--- config.mk ---
export PLATFORM = asap7
export DESIGN_NAME = vga_sync_out_flat
export DESIGN_NICKNAME = d
export VERILOG_FILES = /design/src/rtl/vga_sync_out_if.sv /design/src/rtl/vga_sync_out.sv /design/src/flat_wrapper.sv
export SDC_FILE = /design/constraint.sdc
export NUM_CORES = 1
export LEC_CHECK = 0
export ABC_AREA = 1
export BUFFER_PORTS_ARGS = -buffer_cell BUFx2_ASAP7_75t_R
export CORE_MARGIN = 1.2
export CORE_UTILIZATION = 54
export CORNER = BC
export CTS_CLUSTER_DIAMETER = 50
export DETAILED_ROUTE_END_ITERATION = 10
export GPL_TIMING_DRIVEN = 1
export PLACE_DENSITY_LB_ADDON = 0.25
export SLEW_MARGIN = 0
export SYNTH_ARGS = -nofsm -noshare
export SYNTH_HDL_FRONTEND = slang
export SYNTH_SLANG_ARGS = --single-unit
--- constraint.sdc ---
# times in ps, capacitances in fF
create_clock -name clk -period 300 [get_ports clk]
set_input_delay 45 -clock clk [delete_from_list [all_inputs] [get_ports clk]]
set_output_delay 45 -clock clk [all_outputs]
set_load 10 [all_outputs]
--- src/rtl/vga_sync_out_if.sv ---
// Pixel-pipeline bus between the raster generator, the drawing objects and the DAC.
// master = raster generator side, slave = object mux / DAC side.
interface vga_sync_out_if;
  logic [7:0]  redIn;
  logic [7:0]  greenIn;
  logic [7:0]  blueIn;
  logic [10:0] pixelX;
  logic [10:0] pixelY;
  logic        startOfFrame;
  logic [7:0]  vgaR;
  logic [7:0]  vgaG;
  logic [7:0]  vgaB;
  logic        hsyncN;
  logic        vsyncN;
  logic        blankN;

  modport master (
    input  redIn, greenIn, blueIn,
    output pixelX, pixelY, startOfFrame,
    output vgaR, vgaG, vgaB, hsyncN, vsyncN, blankN
  );

  modport slave (
    output redIn, greenIn, blueIn,
    input  pixelX, pixelY, startOfFrame,
    input  vgaR, vgaG, vgaB, hsyncN, vsyncN, blankN
  );
endinterface

--- src/rtl/vga_sync_out.sv ---
// Raster timing generator and DAC output stage: publishes the pixel coordinate,
// delays sync/blank to match the object pipeline, and registers gated color.
module vga_sync_out #(
  parameter int unsigned PIPE_DELAY = 1,
  parameter int unsigned H_ACTIVE   = 640,
  parameter int unsigned H_FP       = 16,
  parameter int unsigned H_SYNC     = 96,
  parameter int unsigned H_BP       = 48,
  parameter int unsigned V_ACTIVE   = 480,
  parameter int unsigned V_FP       = 10,
  parameter int unsigned V_SYNC     = 2,
  parameter int unsigned V_BP       = 33
) (
  input  logic          clk,
  input  logic          resetN,
  vga_sync_out_if.master bus
);

  localparam int unsigned CW      = 11;
  localparam int unsigned H_TOTAL = H_ACTIVE + H_FP + H_SYNC + H_BP;
  localparam int unsigned V_TOTAL = V_ACTIVE + V_FP + V_SYNC + V_BP;

  localparam logic [CW-1:0] H_LAST     = CW'(H_TOTAL - 1);
  localparam logic [CW-1:0] V_LAST     = CW'(V_TOTAL - 1);
  localparam logic [CW-1:0] H_VIS      = CW'(H_ACTIVE);
  localparam logic [CW-1:0] V_VIS      = CW'(V_ACTIVE);
  localparam logic [CW-1:0] HS_START   = CW'(H_ACTIVE + H_FP);
  localparam logic [CW-1:0] HS_END     = CW'(H_ACTIVE + H_FP + H_SYNC);
  localparam logic [CW-1:0] VS_START   = CW'(V_ACTIVE + V_FP);
  localparam logic [CW-1:0] VS_END     = CW'(V_ACTIVE + V_FP + V_SYNC);

  logic [CW-1:0]         r_h_count;
  logic [CW-1:0]         r_v_count;
  logic                  r_sof;
  logic                  w_h_last;
  logic                  w_v_last;
  logic                  w_active;
  logic                  w_hs;
  logic                  w_vs;
  logic [PIPE_DELAY-1:0] r_active_d;
  logic [PIPE_DELAY-1:0] r_hs_d;
  logic [PIPE_DELAY-1:0] r_vs_d;
  logic [7:0]            r_red;
  logic [7:0]            r_green;
  logic [7:0]            r_blue;
  logic                  r_hsync_n;
  logic                  r_vsync_n;
  logic                  r_blank_n;

  assign w_h_last = (r_h_count == H_LAST);
  assign w_v_last = (r_v_count == V_LAST);

  // Raw decodes of the current counter state.
  assign w_active = (r_h_count < H_VIS) && (r_v_count < V_VIS);
  assign w_hs     = (r_h_count >= HS_START) && (r_h_count < HS_END);
  assign w_vs     = (r_v_count >= VS_START) && (r_v_count < VS_END);

  // Raster counters; line and frame wrap share the same edge.
  always_ff @(posedge clk or negedge resetN) begin
    if (!resetN) begin
      r_h_count <= '0;
      r_v_count <= '0;
    end else if (w_h_last) begin
      r_h_count <= '0;
      r_v_count <= w_v_last ? '0 : r_v_count + CW'(1);
    end else begin
      r_h_count <= r_h_count + CW'(1);
    end
  end

  // Start-of-frame flag tracks the (0,0) counter state, so it is set on the wrap edge.
  always_ff @(posedge clk or negedge resetN) begin
    if (!resetN) begin
      r_sof <= 1'b1;
    end else begin
      r_sof <= w_h_last && w_v_last;
    end
  end

  // Delay line matching the drawing/mux latency; index 0 is the newest stage.
  always_ff @(posedge clk or negedge resetN) begin
    if (!resetN) begin
      r_active_d <= '0;
      r_hs_d     <= '0;
      r_vs_d     <= '0;
    end else begin
      r_active_d[0] <= w_active;
      r_hs_d[0]     <= w_hs;
      r_vs_d[0]     <= w_vs;
      for (int i = 1; i < int'(PIPE_DELAY); i++) begin
        r_active_d[i] <= r_active_d[i-1];
        r_hs_d[i]     <= r_hs_d[i-1];
        r_vs_d[i]     <= r_vs_d[i-1];
      end
    end
  end

  // DAC output register; color is forced to black outside the visible area.
  always_ff @(posedge clk or negedge resetN) begin
    if (!resetN) begin
      r_red     <= '0;
      r_green   <= '0;
      r_blue    <= '0;
      r_hsync_n <= 1'b1;
      r_vsync_n <= 1'b1;
      r_blank_n <= 1'b0;
    end else begin
      r_red     <= r_active_d[PIPE_DELAY-1] ? bus.redIn   : 8'h00;
      r_green   <= r_active_d[PIPE_DELAY-1] ? bus.greenIn : 8'h00;
      r_blue    <= r_active_d[PIPE_DELAY-1] ? bus.blueIn  : 8'h00;
      r_hsync_n <= ~r_hs_d[PIPE_DELAY-1];
      r_vsync_n <= ~r_vs_d[PIPE_DELAY-1];
      r_blank_n <= r_active_d[PIPE_DELAY-1];
    end
  end

  assign bus.pixelX       = r_h_count;
  assign bus.pixelY       = r_v_count;
  assign bus.startOfFrame = r_sof;
  assign bus.vgaR         = r_red;
  assign bus.vgaG         = r_green;
  assign bus.vgaB         = r_blue;
  assign bus.hsyncN       = r_hsync_n;
  assign bus.vsyncN       = r_vsync_n;
  assign bus.blankN       = r_blank_n;

endmodule

--- src/flat_wrapper.sv ---
// flat-port wrapper written by rule: the top's interface ports become plain ports
module vga_sync_out_flat 
#(
  parameter int unsigned PIPE_DELAY = 1,
  parameter int unsigned H_ACTIVE   = 640,
  parameter int unsigned H_FP       = 16,
  parameter int unsigned H_SYNC     = 96,
  parameter int unsigned H_BP       = 48,
  parameter int unsigned V_ACTIVE   = 480,
  parameter int unsigned V_FP       = 10,
  parameter int unsigned V_SYNC     = 2,
  parameter int unsigned V_BP       = 33
)
  (clk, resetN, bus_redIn, bus_greenIn, bus_blueIn, bus_pixelX, bus_pixelY, bus_startOfFrame, bus_vgaR, bus_vgaG, bus_vgaB, bus_hsyncN, bus_vsyncN, bus_blankN);
  vga_sync_out_if bus_i ();
  input  logic clk;
  input  logic resetN;
  input wire logic [$bits(bus_i.redIn)-1:0] bus_redIn;
  input wire logic [$bits(bus_i.greenIn)-1:0] bus_greenIn;
  input wire logic [$bits(bus_i.blueIn)-1:0] bus_blueIn;
  output wire logic [$bits(bus_i.pixelX)-1:0] bus_pixelX;
  output wire logic [$bits(bus_i.pixelY)-1:0] bus_pixelY;
  output wire logic [$bits(bus_i.startOfFrame)-1:0] bus_startOfFrame;
  output wire logic [$bits(bus_i.vgaR)-1:0] bus_vgaR;
  output wire logic [$bits(bus_i.vgaG)-1:0] bus_vgaG;
  output wire logic [$bits(bus_i.vgaB)-1:0] bus_vgaB;
  output wire logic [$bits(bus_i.hsyncN)-1:0] bus_hsyncN;
  output wire logic [$bits(bus_i.vsyncN)-1:0] bus_vsyncN;
  output wire logic [$bits(bus_i.blankN)-1:0] bus_blankN;
  assign bus_i.redIn = bus_redIn;
  assign bus_i.greenIn = bus_greenIn;
  assign bus_i.blueIn = bus_blueIn;
  assign bus_pixelX = bus_i.pixelX;
  assign bus_pixelY = bus_i.pixelY;
  assign bus_startOfFrame = bus_i.startOfFrame;
  assign bus_vgaR = bus_i.vgaR;
  assign bus_vgaG = bus_i.vgaG;
  assign bus_vgaB = bus_i.vgaB;
  assign bus_hsyncN = bus_i.hsyncN;
  assign bus_vsyncN = bus_i.vsyncN;
  assign bus_blankN = bus_i.blankN;
  vga_sync_out #(.PIPE_DELAY(PIPE_DELAY), .H_ACTIVE(H_ACTIVE), .H_FP(H_FP), .H_SYNC(H_SYNC), .H_BP(H_BP), .V_ACTIVE(V_ACTIVE), .V_FP(V_FP), .V_SYNC(V_SYNC), .V_BP(V_BP)) u_core (.clk(clk), .resetN(resetN), .bus(bus_i));
endmodule
==> results.md, run 1 <==
* Outcome: completed
* Final hold violations at 0
* Crit-path max cell delay at 56 ps
* Gp weighted congestion at 0.507
* I/O Pins at 76
* Design Power at 0.367 mW
* M2 WL at 226 um
* PostCTS Resize Cnt at 0
* WHS at 7.86 ps
* # diodes at 0
* Nets at 387
* Share of layout cells above drive strength 1 at 0.392
* Gr ovfl total at 0
* WHS Path Cells at 2
* CTS root buffer: BUFx2
* Hold Path Class: in -> reg
* CTS buffer count at 5
* Fin cells at 422
* Proportion of synthesized chip area in sequential cells at 0.545
* Util after Layout at 0.697
* CP Capture Type: output port
* Synthesized area at 36.9 um^2
* Max clock buf depth at 2
* First-pass GRT wire length at 1020 um
* Min Clock Period, post-route at 210 ps
* Routed WL at 614 um
* Clock-pin slew on the worst setup and hold paths at 37 ps
* DRC Markers at 0
* Post-synth top flop: DFFASRHQNx1
* Fillers at 367
* Area growth, synth to finish at 25.7%
* Worst r2r path cells at 5
* Async set-or-reset flop fraction in the synthesized netlist at 1.00
* Skew final at 4.25 ps
* Count of state elements after synthesis at 53
* Rel. slew slack at 0.566
* CP max FO at 6
* Wire per inst at 1.45 um
* Pwr/cell area at 7920 mW/mm^2
* Total GRT Usage at 0.0696
* WP data required at 255 ps
* Area of the die at 114 um^2
* RSZ-0062 raised after global routing: no
* Worst Setup Path Type: reg -> out
* Syn_area_per_cell at 0.159 um^2
* H-Tree Depth at 2
* Mapped Cells at 232
* Die height at 10.7 um
* Post-synthesis cell type count at 30
* Worst Tran Pin Value at 139 ps
* Largest net degree at the start of global routing at 41
* Dpl cell area at 45.7 um^2
* Wire length on M3 at 285 um
* TritonCTS clock tree: done
* Crit-path slowest cell: DFFASRHQNx1
* Vias in the first global route at 2103
* Site row count at 30
* M4 WL post-DR at 70 um
* Antenna Violating Nets Remaining at 0
* Worst slack, placed at 101 ps
* Final setup fails at 0
* TritonRoute pass-1 iters at 2
* Number of setup buffers added after CTS at 0
* Synth area leaders: DFFASRHQNx1, AND2x2, INVx1
* Initial DRC Count at 33
* Setup total negative slack at 0 ps
* Final instance area at 46.3 um^2
* Max-slew violations at 0
* Most common library cells after synthesis: DFFASRHQNx1, INVx1, AND2x2
* HPWL Detailed at 496 um
* Achievable Freq at 4750 MHz
* Vias per inst at 5.29
* Post-synth top area cell: DFFASRHQNx1
* Core area at 66.5 um^2
* Synth top area share at 0.545
* Cell count after placement at 414
* Pleak at 22.5 nW
* Via count at 2232
* Worst Setup Start Kind: flip-flop
* Crit path cell chain: INVx1 -> BUFx2
* Post-route clock period utilization at 0.702
* Yosys warnings at 1
* Maximum VDD drop at 3.16 mV
* Initial core utilization at 0.554
* Die Width at 10.7 um
* IO buf count at 75
* Skew-Pair Late Insertion Delay at 42 ps
* Clk sinks at 53
* WP data arrival at 165 ps
* Most frequent cell after synthesis: DFFASRHQNx1
* # hold bufs at CTS at 0
* Max-capacitance violation count at 0
* Setup slack after layout at 89.5 ps
logic make-up after synthesis:
logic type,after synthesis,share of synthesized area
simple gates,88,0.265
xor+xnor,11,0.0491
other cells,1,0.00119
buf+inv,63,0.0906
flops,53,0.545
compound gates,16,0.0487
final timing paths:
kind | end | slack [ps] | start
worst max-delay path | bus_pixelX[8] | 90 | u_core.bus.pixelX[8]
worst min-delay path | u_core.bus.vgaG[1] | 8 | bus_greenIn[1]
worst max register to register | u_core.bus.pixelX[8] | 95 | u_core.bus.pixelX[0]
worst min register to register | u_core.bus.vsyncN | 23 | u_core.r_vs_d
max in group asynchronous | u_core.bus.blankN | 203 | resetN
min in group asynchronous | u_core.bus.vgaG[0] | 16 | resetN
report_power, final:
part | switching (mW) | total [mW] | leakage, nW | internal (mW)
logic | 0.0404 | 0.0582 | 16.1 | 0.0177
registers | 0.00178 | 0.192 | 5.97 | 0.190
clock network | 0.0852 | 0.117 | 0.391 | 0.0319
total | 0.127 | 0.367 | 22.5 | 0.240
cells in the final DEF (no fill, tap or decap), types with 6 or more instances in the layout:
master	synthesis	layout
BUFx2	3	81
NAND2x2	7	7
NAND3x1	6	6
XOR2x2	8	8
TIEHIx1	1	53
DFFASRHQNx1	53	53
OAI21x1	6	6
NOR2x2	6	6
AND2x2	28	28
INVx1	52	52
NAND2x1	12	12
AND3x1	6	6
NOR2x1	12	12
state kept, by name, summed over array words and instances, names as in the netlist:
register / flops
u_core.bus.pixelX: 11
u_core.bus.vsyncN: 1
u_core.bus.vgaR: 8
u_core.r_vs_d: 1
u_core.bus.vgaB: 8
u_core.r_hs_d: 1
u_core.bus.hsyncN: 1
u_core.bus.vgaG: 8
u_core.bus.blankN: 1
u_core.bus.pixelY: 11
u_core.r_active_d: 1
u_core.bus.startOfFrame: 1
critical path, delay by kind of cell (launching register included):
family,cells,cell delay (ps)
buffers and inverters,2,65
flip-flops,1,56
final cells by class:
class	instances	area [um^2]	share of cell area
sequential	53	20.1	0.434
inverter	57	2.62	0.0566
clock buffer	6	0.437	0.00944
timing repair buffer	76	5.55	0.120
tap	60	1.75	0.0378
clock inverter	2	0.175	0.00378
tie	53	2.32	0.0500
multi-input combinational	115	13.4	0.289
routing by layer:
metal / vias to the layer above / track usage / share of wire
M7: - / 0 / 0
M6: 0 / 0 / 0
M5: 0 / 0.0227 / 0.052
M4: 33 / 0.0262 / 0.11
M3: 127 / 0.136 / 0.46
M2: 1199 / 0.158 / 0.37
M1: 873 / - / -
Note: power is estimated with default switching activity, not from simulation.
==> run 2, diff against run 1 <==
- CORE_UTILIZATION: 54 -> 48
- clock period: 300 -> 170 ps (I/O delays scaled with it)
==> run 2 against run 1 <==
Core utilization up 5.4 points. Die area rose by 9.6%. Hold slack worse by 4.6 ps. Critical path depth grew 6. Wire length up 13%. Clock-buffer cell count unchanged. Sequential share of layout area is 6.6 points lower. Design area grew 18%. Sequential power increased by 76%. First-iteration DRC count increased to 2.5 times the previous value. Global-route usage decreased by 0.13 points.
==> results.md, run 2 (same netlist as run 1, synthesis figures left out) <==
* Setup slack after layout at 1.29 ps (was 89.5 ps)
* Site row count at 31 (was 30)
* Final instance area at 54.6 um^2 (was 46.3 um^2)
* TritonCTS clock tree: done (unchanged)
* Sequential power share at 0.504 (was 0.522)
* Antenna Violating Nets Remaining at 0 (unchanged)
* Grt M3 use at 0.136 (about the same)
* Min Clock Period, post-route at 169 ps
* Max clock buf depth at 2 (unchanged)
* Worst Setup Path Type: reg -> reg (was reg -> out)
* Worst slack, placed at 2.30 ps (was 101 ps)
* CTS root buffer: BUFx2 (unchanged)
* Fillers at 382 (was 367)
* RSZ-0062 raised after global routing: yes (was no)
* I/O Pins at 76 (unchanged)
* CP max FO at 3 (was 6)
* Pwr/cell area at 12300 mW/mm^2 (was 7920 mW/mm^2)
* Switching power of the nets at 0.222 mW (was 0.127 mW)
* Pleak at 33.7 nW (was 22.5 nW)
* Initial DRC Count at 83 (was 33)
* M4 Resource Use GR at 0.0226 (was 0.0262)
* Die Width at 11.2 um (was 10.7 um)
* CP startpoint: u_core.bus.pixelX[6] (was u_core.bus.pixelX[8])
* Wire per inst at 1.38 um (was 1.45 um)
* Outcome: completed (unchanged)
* Util after Layout at 0.751 (was 0.697)
* CP Capture Type: flip-flop (was output port)
* Commonest non-fill, non-tap cell in the layout: BUFx2 (unchanged)
* Total GRT Usage at 0.0683 (was 0.0696)
* Gate power share at 0.177 (was 0.159)
* Cell count after placement at 440 (was 414)
* Worst r2r src: u_core.bus.pixelX[6] (was u_core.bus.pixelX[0])
* Rel. slew slack at 0.705 (was 0.566)
* Max-slew violations at 0 (unchanged)
* Achievable Freq at 5930 MHz
* Gr ovfl total at 0 (unchanged)
* Gp weighted congestion at 0.502 (was 0.507)
* Fin cells at 500 (was 422)
* Area growth, synth to finish at 48.3% (was 25.7%)
* Routed WL at 692 um (was 614 um)
* # diodes at 0 (unchanged)
* Worst Tran Pin Value at 94.4 ps (was 139 ps)
* Core area at 72.8 um^2 (was 66.5 um^2)
* Skew-Pair Late Insertion Delay at 43 ps (was 42 ps)
* Clk sinks at 53 (unchanged)
* Nets at 464 (was 387)
* Most frequent cells in the layout: BUFx2, DFFASRHQNx1, TIEHIx1, BUFx3, INVx1 (was BUFx2, DFFASRHQNx1, TIEHIx1, INVx1, AND2x2)
* Die height at 11.2 um (was 10.7 um)
* Max-capacitance violation count at 0 (unchanged)
* IO buf count at 75 (unchanged)
* First-pass GRT wire length at 1110 um (was 1020 um)
* Via count at 2542 (was 2232)
* HPWL Detailed at 523 um (was 496 um)
* Largest net degree at the start of global routing at 26 (was 41)
* Grt peak-use layer: M2 (unchanged)
* DRC Markers at 0 (unchanged)
* Final setup fails at 0 (unchanged)
* Skew final at 4.60 ps (was 4.25 ps)
* Hold Path Origin: bus_blueIn[0] (was bus_greenIn[1])
* Clock-pin slew on the worst setup and hold paths at 34 ps (was 37 ps)
* Share of layout cells above drive strength 1 at 0.537 (was 0.392)
* WP data arrival at 201 ps (was 165 ps)
* Sw Share at 0.331 (was 0.347)
* Post-route clock period utilization at 0.992
* M2 GRT Util at 0.153 (was 0.158)
* Area of the die at 125 um^2 (was 114 um^2)
* WP data required at 203 ps (was 255 ps)
* Vias per inst at 5.08 (was 5.29)
* Initial core utilization at 0.507 (was 0.554)
* CTS buffer count at 5 (unchanged)
* Power share of the clock group at 0.319 (about the same)
* Internal power at 0.449 mW (was 0.240 mW)
* Maximum VDD drop at 5.24 mV (was 3.16 mV)
* Worst Setup Start Kind: flip-flop (unchanged)
* Final hold violations at 0 (unchanged)
* Hold Path Class: in -> reg (unchanged)
* Vias in the first global route at 2419 (was 2103)
* TritonRoute pass-1 iters at 3 (was 2)
* H-Tree Depth at 2 (unchanged)
* Dpl cell area at 48.1 um^2 (was 45.7 um^2)
run 2: timing repair:
action / in CTS / in global routing
hold buffers: 25 / 2
hold endpoints to repair: 44 / 2
pin swaps: 1 / 6
setup endpoints to repair: 20 / 25
setup buffers: 12 / 14
resized for setup: 30 / 30
run 2: layer usage:
metal,wire [um],part of all wire
M7,0,0
M3,339,0.49
M6,0,0
M2,258,0.37
M4,63,0.091
M5,30,0.043
run 2: stage by stage:
| step | total power [mW] | TNS [ps] | hold WS [ps] |
|---|---|---|---|
| CTS | 0.673 | -0.835 | 1.99 |
| floorplan | 0.415 | -12.6 | -0.292 |
| detailed placement | 0.454 | 0 | 25.8 |
| global route | 0.690 | -24.4 | 0.541 |
| finish | 0.672 | 0 | 3.21 |
| global placement | 0.453 | 0 | 25.7 |
run 2: path summary, 6_finish.rpt:
kind / endpoint / depth (start not counted) / slack, ps
setup / recovery: u_core.bus.pixelX[5] / 8 / 1
hold / removal: u_core.bus.vgaB[0] / 3 / 3
setup reg to reg: u_core.bus.pixelX[5] / 8 / 1
hold reg to reg: u_core.bus.hsyncN / 0 / 22
max in group asynchronous: u_core.bus.vgaR[7] / 3 / 107
min in group asynchronous: u_core.bus.vgaB[6] / 2 / 4
run 2: cell type report:
class | instances | area, um^2 | area share
flip-flops and latches | 53 | 20.1 | 0.368
multi-input cells | 115 | 13.7 | 0.251
repair buffers | 153 | 13.2 | 0.242
inverters | 57 | 2.84 | 0.0520
tie cells | 53 | 2.32 | 0.0424
well taps | 62 | 1.81 | 0.0331
clock buffers | 6 | 0.539 | 0.00987
clock inverters | 1 | 0.0875 | 0.00160
run 2: power by group through the flow:
stage	Sequential (mW)	Combinational, mW	Clock, mW
finish	0.338	0.119	0.214
global route	0.339	0.124	0.227
CTS	0.338	0.118	0.217
detailed placement	0.348	0.105	0
global placement	0.348	0.104	0
floorplan	0.348	0.0665	0
run 2: worst max-delay path: stages, from the launching register on:
cell	delay [ps]
DFFASRHQNx1	54
NAND2x2	16
NOR2x2	11
NAND2x2	12
NOR2x2	11
BUFx3	17
BUFx4f	14
AO21x1	17
NOR2x1	7
==> run 3, diff against run 2 <==
- PLACE_DENSITY: default -> 0.78
- PLACE_DENSITY_LB_ADDON: 0.25 -> default
==> run 3 against run 2 <==
The flow now finishes with violations (negative setup slack). Via count increased by 6.2%. Register-to-register slack barely moved. Hold slack got worse by 0.67 ps. Wire length rose by 11%. Clock-buffer cell count unchanged. Setup slack got worse by 1.5 ps. Cell count is 2.6% higher. Combinational power is 7% higher. Largest power group unchanged. Sequential cell count is the same. Design area is 0.85% higher. Largest cell class unchanged. Highest routed layer unchanged. Critical path type unchanged. Global-route usage rose by 0.56 points.
==> results.md, run 3 (same netlist as run 1, synthesis figures left out) <==
* Initial core utilization at 0.507 (unchanged)
* # diodes at 0 (unchanged)
* WP data arrival at 201 ps (about the same)
* Failing checks: negative setup slack
* Maximum VDD drop at 4.83 mV (was 5.24 mV)
* Routed WL at 768 um (was 692 um)
* Gr ovfl total at 0 (unchanged)
* Site row count at 31 (unchanged)
* RSZ-0062 raised after global routing: yes (unchanged)
* Dpl cell area at 47.8 um^2 (was 48.1 um^2)
* Nets at 476 (was 464)
* Gp weighted congestion at 0.506 (was 0.502)
* WP data required at 201 ps (was 203 ps)
* Skew-Pair Late Insertion Delay at 44 ps (was 43 ps)
* H-Tree Depth at 2 (unchanged)
* Initial DRC Count at 48 (was 83)
* Worst slack, placed at 3.41 ps (was 2.30 ps)
* Die Width at 11.2 um (unchanged)
* Clk sinks at 53 (unchanged)
* CTS buffer count at 5 (unchanged)
* Most frequent cells in the layout: BUFx2, DFFASRHQNx1, TIEHIx1, BUFx3, INVx1 (unchanged)
* Achievable Freq at 5880 MHz (was 5930 MHz)
* CP max FO at 5 (was 3)
* Hold Path Origin: bus_blueIn[0] (unchanged)
* Wire per inst at 1.50 um (was 1.38 um)
* Commonest non-fill, non-tap cell in the layout: BUFx2 (unchanged)
* I/O Pins at 76 (unchanged)
* DRC Markers at 0 (unchanged)
* TritonRoute pass-1 iters at 4 (was 3)
* IO buf count at 75 (unchanged)
* Clock-pin slew on the worst setup and hold paths at 36 ps (was 34 ps)
* Area growth, synth to finish at 49.5% (was 48.3%)
* Pwr/cell area at 12300 mW/mm^2 (about the same)
* Total GRT Usage at 0.0739 (was 0.0683)
* Post-route clock period utilization at 1.00 (was 0.992)
* Worst r2r src: u_core.bus.pixelX[6] (unchanged)
* Final hold violations at 0 (unchanged)
* Worst Setup Path Type: reg -> reg (unchanged)
* Worst Setup Start Kind: flip-flop (unchanged)
* CTS root buffer: BUFx2 (unchanged)
* Setup slack after layout at -0.200 ps (was 1.29 ps)
* Area of the die at 125 um^2 (unchanged)
* Outcome: finished with violations (was completed)
* Vias in the first global route at 2455 (was 2419)
* Max clock buf depth at 2 (unchanged)
* Share of layout cells above drive strength 1 at 0.545 (was 0.537)
* Vias per inst at 5.26 (was 5.08)
* Worst Tran Pin Value at 93.0 ps (was 94.4 ps)
* TritonCTS clock tree: done (unchanged)
* Largest net degree at the start of global routing at 27 (was 26)
* CP Capture Type: flip-flop (unchanged)
* Min Clock Period, post-route at 170 ps (was 169 ps)
* Die height at 11.2 um (unchanged)
* Max-slew violations at 0 (unchanged)
* Rel. slew slack at 0.709 (was 0.705)
* CP startpoint: u_core.bus.pixelX[6] (unchanged)
* First-pass GRT wire length at 1180 um (was 1110 um)
* Skew final at 5.51 ps (was 4.60 ps)
* Antenna Violating Nets Remaining at 0 (unchanged)
* Max-capacitance violation count at 0 (unchanged)
* Hold Path Class: in -> reg (unchanged)
* Pleak at 33.6 nW (was 33.7 nW)
* Via count at 2699 (was 2542)
* HPWL Detailed at 548 um (was 523 um)
* Setup total negative slack at -0.200 ps (was 0 ps)
* Final setup fails at 1 (was 0)
* Fillers at 345 (was 382)
* Core area at 72.8 um^2 (unchanged)
* Final instance area at 55.1 um^2 (was 54.6 um^2)
==> run 3: path summary, 6_finish.rpt <==
| check | slack, ps | depth (start not counted) | endpoint |
|---|---|---|---|
| max reg2reg | -0.2 | 8 | u_core.bus.pixelY[9] |
| min reg2reg | 26 | 0 | u_core.bus.hsyncN |
| min in group asynchronous | 10 | 3 | u_core.bus.vgaG[4] |
| max in group asynchronous | 98 | 4 | u_core.bus.vgaG[6] |
| max | -0.2 | 8 | u_core.bus.pixelY[9] |
| min | 3 | 3 | u_core.bus.vgaB[0] |
==> run 3: per-stage QoR <==
| stage | instances | hold slack (ps) | total power, mW | util |
|---|---|---|---|---|
| floorplan | 284 | -0.292 | 0.415 | - |
| global placement | 438 | 25.9 | 0.452 | 0.657 |
| detailed placement | 438 | 26.7 | 0.453 | 0.657 |
| CTS | 483 | 1.20 | 0.668 | 0.717 |
| global route | 513 | -0.0483 | 0.695 | 0.757 |
| finish | 513 | 2.54 | 0.677 | 0.757 |
==> run 3: layer usage <==
layer / GRT usage / wire length, um / vias up
M1: - / - / 1051
M2: 0.162 / 274 / 1456
M3: 0.154 / 396 / 159
M4: 0.0245 / 72 / 33
M5: 0.0184 / 24 / 0
M6: 0 / 0 / 0
M7: 0 / 0 / -
==> run 3: area by class of cell <==
type                       instances  area [um^2]  share of cell area
tap                               62         1.81              0.0328
timing repair buffer             165         13.9               0.252
clock buffer                       6        0.437             0.00794
inverter                          57         2.81              0.0511
sequential                        53         20.1               0.365
tie                               53         2.32              0.0421
clock inverter                     2        0.175             0.00317
multi-input combinational        115         13.6               0.247
==> run 3: power by group <==
part           switching, mW  total [mW]  leakage (nW)  internal (mW)
Clock                  0.155       0.211         0.391         0.0565
Sequential           0.00350       0.338          5.97          0.335
Combinational         0.0786       0.127          27.2         0.0481
Total                  0.237       0.677          33.6          0.440
==> run 3: timing repair <==
action	4_1_cts	5_1_grt
setup endpoints to repair	22	28
resized for setup	36	20
hold endpoints to repair	44	17
setup buffers	12	14
pin swaps	1	6
hold buffers	25	16
==> run 3: worst max-delay path, cell delays in order (launching register included) <==
cell	delay, ps
DFFASRHQNx1	54
NAND2x2	16
NOR2x2	11
NAND2x2	12
NOR2x2	13
BUFx6f	18
NAND2x2	13
OAI21x1	12
NOR2x2	7
